$ cat src/rtl/vce_palette_loader.sv
// Streams a palette from a source memory into VCE colour RAM through the
// VCE register port: sets the CRAM index once, then writes each entry as lo/hi bytes.
module vce_palette_loader #(
    parameter int         ENTRIES    = 512,
    parameter logic [8:0] START_ADDR = 9'h000
) (
    input  logic       clock,
    input  logic       reset_N,
    input  logic       bus_en,
    input  logic       start,
    input  logic       abort,
    output logic [8:0] pal_addr,
    input  logic [8:0] pal_data,
    output logic [2:0] A,
    output logic [7:0] D_out,
    output logic       D_oe,
    output logic       CS_n,
    output logic       WR_n,
    output logic       RD_n,
    output logic       busy,
    output logic       done,
    output logic       aborted,
    output logic [2:0] dbg_state_o
);

    typedef enum logic [2:0] {
        S_IDLE, S_SET_LO, S_SET_HI, S_FETCH, S_WR_LO, S_WR_HI, S_FINISH
    } state_t;

    localparam logic [9:0] ENTRIES_W = 10'(ENTRIES);

    state_t     state_q, state_d;
    logic       phase_q, phase_d;   // bus states: 0 = ASSERT, 1 = RECOVER; FETCH: 0 = address out, 1 = data in
    logic [9:0] count_q, count_d;
    logic [8:0] lat_q, lat_d;
    logic [8:0] pal_addr_q, pal_addr_d;
    logic [2:0] a_q, a_d;
    logic [7:0] dout_q, dout_d;
    logic       doe_q, doe_d;
    logic       cs_n_q, cs_n_d;
    logic       wr_n_q, wr_n_d;
    logic       busy_q, busy_d;
    logic       done_q, done_d;
    logic       aborted_q, aborted_d;
    logic       asserting;

    function automatic logic is_bus(input state_t s);
        return (s == S_SET_LO) || (s == S_SET_HI) || (s == S_WR_LO) || (s == S_WR_HI);
    endfunction

    always_comb begin
        state_d    = state_q;
        phase_d    = phase_q;
        count_d    = count_q;
        lat_d      = lat_q;
        pal_addr_d = pal_addr_q;
        aborted_d  = aborted_q;
        a_d        = a_q;
        dout_d     = dout_q;

        case (state_q)
            S_IDLE: begin
                if (start && !abort) begin
                    aborted_d = 1'b0;
                    count_d   = 10'd0;
                    state_d   = S_SET_LO;
                    phase_d   = 1'b0;
                end
            end
            S_SET_LO, S_SET_HI, S_WR_LO, S_WR_HI: begin
                if (bus_en) begin
                    if (!phase_q) begin
                        phase_d = 1'b1;
                    end else begin
                        phase_d = 1'b0;
                        case (state_q)
                            S_SET_LO: state_d = S_SET_HI;
                            S_SET_HI: begin
                                state_d    = S_FETCH;
                                pal_addr_d = START_ADDR + count_q[8:0];
                            end
                            S_WR_LO:  state_d = S_WR_HI;
                            default: begin
                                // CTA auto-increments on each hi-byte write, so no re-addressing.
                                count_d = count_q + 10'd1;
                                if (count_d < ENTRIES_W) begin
                                    state_d    = S_FETCH;
                                    pal_addr_d = START_ADDR + count_d[8:0];
                                end else begin
                                    state_d = S_FINISH;
                                end
                            end
                        endcase
                    end
                end
            end
            S_FETCH: begin
                if (!phase_q) begin
                    phase_d = 1'b1;
                end else begin
                    lat_d   = pal_data;
                    state_d = S_WR_LO;
                    phase_d = 1'b0;
                end
            end
            default: state_d = S_IDLE;
        endcase

        if (abort && (state_q != S_IDLE)) begin
            state_d   = S_IDLE;
            phase_d   = 1'b0;
            aborted_d = 1'b1;
        end

        // A and D_out move only when a new ASSERT phase begins.
        if (is_bus(state_d) && (state_d != state_q)) begin
            case (state_d)
                S_SET_LO: begin a_d = 3'd2; dout_d = START_ADDR[7:0];        end
                S_SET_HI: begin a_d = 3'd3; dout_d = {7'b0, START_ADDR[8]};  end
                S_WR_LO:  begin a_d = 3'd4; dout_d = lat_d[7:0];             end
                default:  begin a_d = 3'd5; dout_d = {7'b0, lat_d[8]};       end
            endcase
        end

        asserting = is_bus(state_d) && !phase_d;
        cs_n_d    = !asserting;
        wr_n_d    = !asserting;
        doe_d     = asserting;
        busy_d    = (state_d != S_IDLE) && (state_d != S_FINISH);
        done_d    = (state_d == S_FINISH);
    end

    always_ff @(posedge clock) begin
        if (!reset_N) begin
            state_q    <= S_IDLE;
            phase_q    <= 1'b0;
            count_q    <= 10'd0;
            lat_q      <= 9'd0;
            pal_addr_q <= 9'd0;
            a_q        <= 3'd0;
            dout_q     <= 8'd0;
            doe_q      <= 1'b0;
            cs_n_q     <= 1'b1;
            wr_n_q     <= 1'b1;
            busy_q     <= 1'b0;
            done_q     <= 1'b0;
            aborted_q  <= 1'b0;
        end else begin
            state_q    <= state_d;
            phase_q    <= phase_d;
            count_q    <= count_d;
            lat_q      <= lat_d;
            pal_addr_q <= pal_addr_d;
            a_q        <= a_d;
            dout_q     <= dout_d;
            doe_q      <= doe_d;
            cs_n_q     <= cs_n_d;
            wr_n_q     <= wr_n_d;
            busy_q     <= busy_d;
            done_q     <= done_d;
            aborted_q  <= aborted_d;
        end
    end

    assign pal_addr    = pal_addr_q;
    assign A           = a_q;
    assign D_out       = dout_q;
    assign D_oe        = doe_q;
    assign CS_n        = cs_n_q;
    assign WR_n        = wr_n_q;
    assign RD_n        = 1'b1;
    assign busy        = busy_q;
    assign done        = done_q;
    assign aborted     = aborted_q;
    assign dbg_state_o = state_q;

endmodule

$ cat config.mk
export PLATFORM = ihp-sg13g2
export DESIGN_NAME = vce_palette_loader
export DESIGN_NICKNAME = d
export VERILOG_FILES = /design/src/rtl/vce_palette_loader.sv
export SDC_FILE = /design/constraint.sdc
export NUM_CORES = 1
export LEC_CHECK = 0
export BUFFER_PORTS_ARGS = -buffer_cell sg13g2_buf_2
export CAP_MARGIN = 30
export CORE_MARGIN = 25
export CORE_UTILIZATION = 30
export DETAILED_ROUTE_END_ITERATION = 7
export PLACE_DENSITY = 0.55
export SYNTH_ARGS = -nofsm -noshare
export SYNTH_HDL_FRONTEND = slang
export SYNTH_SLANG_ARGS = --single-unit
export TNS_END_PERCENT = 30
$ cat constraint.sdc
create_clock -name clock -period 2.6 [get_ports clock]
set_clock_uncertainty 0.05 [all_clocks]
set_input_delay 0.26 -clock clock [delete_from_list [all_inputs] [get_ports clock]]
set_output_delay 0.26 -clock clock [all_outputs]
set_load 0.02 [all_outputs]
==> results.sh, run 1 <==
export IMPL_reg2reg_depth=7
export IMPL_wl_per_cell_um=22.0
export IMPL_ctsResizeCount=0
export IMPL_synth_area_um2=4920
export IMPL_ioPinCount=44
export IMPL_synthesis_area_per_instance_um2=15.1
export IMPL_max_stage_delay_ns=0.39
export IMPL_synth_seq_area_share_pct=47.8
export IMPL_hold_viol=0
export IMPL_synth_distinct_cells=34
export IMPL_pwr_share_clk_pct=19.7
export IMPL_synthXorXnorAreaFrac_pct=3.83
export IMPL_clockRootBuffer="buf_4"
export IMPL_crit_fanout=8
export IMPL_h_tree_depth=3
export IMPL_drc_errors=0
export IMPL_clk_pin_slew_ns=0.04
export IMPL_synth_compound_area_share_pct=11.7
export IMPL_tightestPinTransition_ns=0.442
export IMPL_synth_commonest_cells="dfrbpq_1, nand2_1, nor2_1, a21oi_1, nor3_1"
export IMPL_end_kind="flip-flop"
export IMPL_synth_seq_cells=48
export IMPL_synth_ff_type="dfrbpq_1"
export IMPL_highest_layer="Metal4"
export IMPL_die_w_um=178
export IMPL_drt_total_wl_um=9410
export IMPL_area_delta_synth_final_pct=16.5
export IMPL_r2r_setup_slack_ns=0.52
export IMPL_power_switching_mw=0.246
export IMPL_synth_comb_area_leader="simple AND/OR/NAND/NOR gates"
export IMPL_required_ns=2.64
export IMPL_worst_r2r_endpoint="D_out[2]"
export IMPL_postLayoutCellArea_um2=5740
export IMPL_grt_overflow=0
export IMPL_place_congestion=0.489
export IMPL_post_dp_cell_area_um2=5610
export IMPL_p_leak_nw=650
export IMPL_drtIter0Drc=135
export IMPL_layout_nets=444
export IMPL_numCtsBuffers=9
export IMPL_cp_num_buf_inv=1
export IMPL_startpoint_type="flip-flop"
export IMPL_hold_path_startpoint="pal_data[1]"
export IMPL_dr_pass1_iters=4
export IMPL_dieHeight_um=178
export IMPL_p_sw_share_pct=17.0
export IMPL_slew_headroom_pct=82.4
export IMPL_synth_simple_area_share_pct=29.0
export IMPL_power_frac_comb_pct=8.7
export IMPL_cts_path_max_buffers=2
export IMPL_status="complete, no violations"
export IMPL_regToRegStartpoint="count_q[1]"
export IMPL_dieArea_um2=31700
export IMPL_rows=33
export IMPL_path_delay_family="simple AND/OR/NAND/NOR gates"
export IMPL_ir_drop_mv=1.96
export IMPL_drive_above_1_share_pct=12.6
export IMPL_antenna_diode_count=0
export IMPL_cts_tree="done"
export IMPL_hold_slack_ns=0.185
export IMPL_seqPwrFrac_pct=71.6
export IMPL_vias_per_cell=5.50
export IMPL_grt_setup_unrepaired="false"
export IMPL_yosysTopAreaCell="dfrbpq_1"
export IMPL_wl_metal4_um=154
export IMPL_syn_inst=326
export IMPL_cts_hold_buf=0
export IMPL_finalSetupTns_ns=0
export IMPL_grt_pass1_wl_um=15300
export IMPL_first_global_vias=2488
export IMPL_place_ws_ns=0.551
export IMPL_cts_setup_buffers=0
export IMPL_utilization_pct=36.0
export IMPL_grt_usage_pct=4.25
export IMPL_min_period_over_period_pct=80.0
export IMPL_crit_arrival_ns=2.12
export IMPL_initial_core_util_pct=30.9
export IMPL_setup_viol=0
export IMPL_critical_path_cell_chain="nand4_1 > or2_1 > a221oi_1 > or3_1 > nand3b_1 > buf_1 > a22oi_1"
export IMPL_core_area_um2=15900
export IMPL_taps=0
export IMPL_cp_slowest_cell="a221oi_1"
export IMPL_fmax_ghz=0.481
export IMPL_clkLatencyLatePin_ns=0.23
export IMPL_antenna_left=0
export IMPL_vias=2353
export IMPL_final_max_slew_viol_count=0
export IMPL_min_path_cells=3
export IMPL_synth_most_common_cell="dfrbpq_1"
export IMPL_antenna_found_initial=0
export IMPL_wl_metal2_um=4800
export IMPL_min_to="lat_q[1]"
export IMPL_worstSetupPathType="reg -> reg"
export IMPL_synth_warnings=1
export IMPL_port_buffers=42
export IMPL_min_path_type="in -> reg"
export IMPL_grt_max_degree=9
export IMPL_yosysTopAreaCellShare_pct=47.8
export IMPL_dp_hpwl_um=7540
export IMPL_clock_sinks=48
export IMPL_dr_wl_metal3_um=4450
export IMPL_power_density_nw_per_um2=252
export IMPL_layout_setup_ws_ns=0.520
export IMPL_p_int_mw=1.20
export IMPL_drv_cap=0
export IMPL_synth_area_mux_share_pct=1.84
export IMPL_synthTopCellsByArea="dfrbpq_1, nand2_1, nor2_1, a21oi_1, nor3_1"
export IMPL_layout_min_cycle_time_ns=2.08
export IMPL_fanout_violations=0
tightest hold or removal path, stage by stage:
cell and delay, ns:
buf_2 0.06, nand2_1 0.03, a21oi_1 0.07
metal layers:
layer,vias up,track usage [%]
Metal5,-,0
Metal4,0,0.0720
Metal3,24,7.14
Metal2,1038,10.1
Metal1,1291,-
cell type report:
cell class	instances	area [µm²]
Fill cell	1074	10200
Sequential cell	48	2350
Multi-Input combinational cell	244	2290
Timing Repair Buffer	63	533
Tie cell	49	356
Clock buffer	9	131
Inverter	15	81.6
power groups by stage:
stage                     Combinational (mW)  Sequential (mW)  Clock, mW
after floorplan                       0.0773             1.06          0
after CTS                              0.128             1.04      0.303
after global placement                 0.127             1.05          0
after global routing                   0.144             1.04      0.332
final                                  0.126             1.04      0.284
after detailed placement               0.128             1.05          0
worst max path at each step:
stage,start,end,slack [ns],cells past startpoint
6_report,count_q[1],D_out[2],0.52,7
5_1_grt,count_q[1],D_out[5],0.34,7
4_1_cts,count_q[1],D_out[2],0.53,7
3_5_place_dp,count_q[1],D_out[2],0.55,7
3_3_place_gp,count_q[1],D_out[1],0.62,7
2_1_floorplan,count_q[1],D_out[0],0.97,8
placed cells by master (no fill, tap or decap), drive strengths merged:
master | netlist | layout
a21o | 2 | 2
a21oi | 26 | 26
a221oi | 2 | 2
a22oi | 8 | 8
and2 | 9 | 9
and3 | 2 | 2
and4 | 2 | 2
buf | 18 | 72
dfrbpq | 48 | 48
inv | 15 | 15
mux2 | 5 | 5
nand2 | 44 | 44
nand2b | 8 | 8
nand3 | 7 | 7
nand3b | 3 | 3
nand4 | 4 | 4
nor2 | 39 | 39
nor2b | 15 | 15
nor3 | 23 | 23
nor4 | 2 | 2
o21ai | 22 | 22
or2 | 4 | 4
or3 | 3 | 3
or4 | 1 | 1
tiehi | 1 | 49
xnor2 | 5 | 5
xor2 | 8 | 8
state kept, by name, indices dropped and copies added (netlist names):
signal	count
pal_addr	9
D_oe	1
WR_n	1
A	3
dbg_state_o	3
count_q	10
busy	1
phase_q	1
D_out	8
done	1
lat_q	9
aborted	1
cell families (layout without fill, tap and decap cells):
group	Yosys count	in the layout
AOI/OAI and AO/OA	60	60
xor gates and xnor gates	13	13
buffers and inverters	33	87
DFF	48	48
muxes	5	5
other	1	49
and+or+nand+nor	166	166
through the flow:
step	total power, mW	cells
finish	1.45	428
global route	1.51	428
CTS	1.47	428
detailed placement	1.18	419
global placement	1.18	419
floorplan	1.14	374
No activity file was read; power rests on OpenSTA's default activity.
==> run 2: changes to the inputs <==
PLACE_DENSITY = 0.56   (was 0.55)
clock period = 1.7 ns   (was 2.6 ns; I/O delays follow)
==> run 2 against run 1 <==
Against the previous run:
- first-iteration DRC count up 3.0%
- final cell count up 8.4%
- power up 54%
- worst setup slack worse by 0.37 ns
- wire length up 4.9%
- fmax up 34%
- die area unchanged
- critical endpoint is now D_out[6]
- largest cell class unchanged
- largest power group unchanged
==> results.sh, run 2 (synthesis gave the netlist of run 1 again) <==
export IMPL_clock_sinks=48
export IMPL_startpoint_type="flip-flop"
export IMPL_total_power_mw=2.23
export IMPL_min_to="A[2]"
export IMPL_power_frac_comb_pct=9.5
export IMPL_rows=33
export IMPL_clkLatencyLatePin_ns=0.23
export IMPL_die_w_um=178
export IMPL_initial_core_util_pct=30.9
export IMPL_grt_usage_pct=4.34
export IMPL_min_path_cells=3
export IMPL_dieArea_um2=31700
export IMPL_min_path_type="in -> reg"
export IMPL_grt_overflow=0
export IMPL_area_delta_synth_final_pct=22.7
export IMPL_power_switching_mw=0.384
export IMPL_r2r_setup_slack_ns=0.15
export IMPL_place_ws_ns=0.00808
export IMPL_setup_viol=0
export IMPL_placed_cells=448
export IMPL_p_leak_nw=627
export IMPL_vias_per_cell=5.37
export IMPL_h_tree_depth=3
export IMPL_end_kind="flip-flop"
export IMPL_cts_path_max_buffers=2
export IMPL_tightestPinTransition_ns=0.194
export IMPL_final_cells=464
export IMPL_clk_pin_slew_ns=0.05
export IMPL_place_congestion=0.499
export IMPL_layout_common_cells="buf_2, tiehi, buf_1"
export IMPL_status="complete, no violations"
export IMPL_seqPwrFrac_pct=70.9
export IMPL_fanout_violations=0
export IMPL_vias=2491
export IMPL_cts_tree="done"
export IMPL_clockRootBuffer="buf_4"
export IMPL_antenna_left=0
export IMPL_dieHeight_um=178
export IMPL_fmax_ghz=0.644
export IMPL_taps=0
export IMPL_wl_metal2_um=5150
export IMPL_dp_hpwl_um=7850
export IMPL_wl_metal4_um=100
export IMPL_min_period_over_period_pct=91.4
export IMPL_finalSetupTns_ns=0
export IMPL_ir_drop_mv=4.42
export IMPL_drc_errors=0
export IMPL_grt_pass1_wl_um=15700
export IMPL_antenna_found_initial=0
export IMPL_top_register="count_q"
export IMPL_port_buffers=42
export IMPL_antenna_diode_count=0
export IMPL_layout_setup_ws_ns=0.146
export IMPL_slew_headroom_pct=92.3
export IMPL_crit_fanout=8
export IMPL_final_max_slew_viol_count=0
export IMPL_first_global_vias=2590
export IMPL_hold_path_startpoint="reset_N"
export IMPL_reg2reg_depth=10
export IMPL_regToRegStartpoint="dbg_state_o[0]"
export IMPL_drv_cap=0
export IMPL_pwr_share_clk_pct=19.6
export IMPL_layout_commonest_cell="buf_2"
export IMPL_dr_wl_metal3_um=4620
export IMPL_p_sw_share_pct=17.2
export IMPL_drive_above_1_share_pct=14.2
export IMPL_crit_arrival_ns=1.60
export IMPL_postLayoutCellArea_um2=6040
export IMPL_numCtsBuffers=9
export IMPL_required_ns=1.74
export IMPL_grt_max_degree=9
export IMPL_power_density_nw_per_um2=370
export IMPL_hold_viol=0
export IMPL_layout_nets=480
export IMPL_dr_pass1_iters=4
export IMPL_layout_min_cycle_time_ns=1.55
export IMPL_grt_setup_unrepaired="false"
export IMPL_worstSetupPathType="reg -> reg"
export IMPL_drtIter0Drc=139
export IMPL_ioPinCount=44
export IMPL_core_area_um2=15900
export IMPL_worst_r2r_endpoint="D_out[6]"
export IMPL_fillers=1086
export IMPL_drt_total_wl_um=9870
export IMPL_wl_per_cell_um=21.3
export IMPL_p_int_mw=1.85
export IMPL_largest_register_ffs=10
export IMPL_post_dp_cell_area_um2=5840
[run 2: cell types whose count changed in the layout (fill, tap and decap cells not counted), sizes merged]
cell	change
buf	+36
[run 2: power groups by stage]
stage               Combinational [mW]  Sequential, mW  Clock [mW]
detailed placement               0.209            1.61           0
global route                     0.238            1.58       0.501
finish                           0.212            1.58       0.437
global placement                 0.208            1.60           0
CTS                              0.211            1.58       0.460
floorplan                        0.118            1.62           0
[run 2: layout make-up]
cell class	count	area, µm²	area share (%)
tie cells	49	356	5.89
repair buffers	99	826	13.7
multi-input cells	244	2300	38.0
clock buffers	9	131	2.16
flip-flops and latches	48	2350	38.9
inverters	15	81.6	1.35
[run 2: worst max-delay path by stage]
stage,startpoint,end,slack (ns)
6_report,dbg_state_o[0],D_out[6],0.15
5_1_grt,count_q[7],D_out[0],0.003
4_1_cts,count_q[7],D_out[6],0.03
3_5_place_dp,count_q[7],D_out[1],0.008
3_3_place_gp,count_q[7],D_out[2],0.06
2_1_floorplan,count_q[1],D_out[0],0.07
[run 2: layer usage]
| layer | global-route usage, % | part of all wire [%] | vias up |
|---|---|---|---|
| Metal5 | 0 | 0.061 | - |
| Metal4 | 0 | 1.0 | 3 |
| Metal3 | 7.46 | 47 | 30 |
| Metal2 | 10.2 | 52 | 1101 |
| Metal1 | - | - | 1357 |
[run 2: critical path: stages, from the launching register on]
cell	delay, ns
dfrbpq_1	0.22
buf_2	0.13
buf_1	0.08
or2_1	0.18
o21ai_1	0.14
buf_2	0.14
nand2_1	0.07
nor4_2	0.10
buf_2	0.15
nand2_1	0.07
a22oi_1	0.08
[run 2: per-stage QoR]
stage | utilization [%] | hold slack, ns
finish | 37.9 | 0.0817
global placement | 36.7 | 0.234
CTS | 37.5 | 0.0628
detailed placement | 36.7 | 0.230
floorplan | - | 0.202
global route | 37.9 | 0.0625
[run 2: what timing repair did]
| item | in CTS | in global routing |
|---|---|---|
| gates resized for setup | 0 | 7 |
| setup buffers | 1 | 6 |
| pin swaps | 1 | 6 |
| endpoints found under the setup margin | 3 | 19 |
| hold buffers | 0 | 0 |
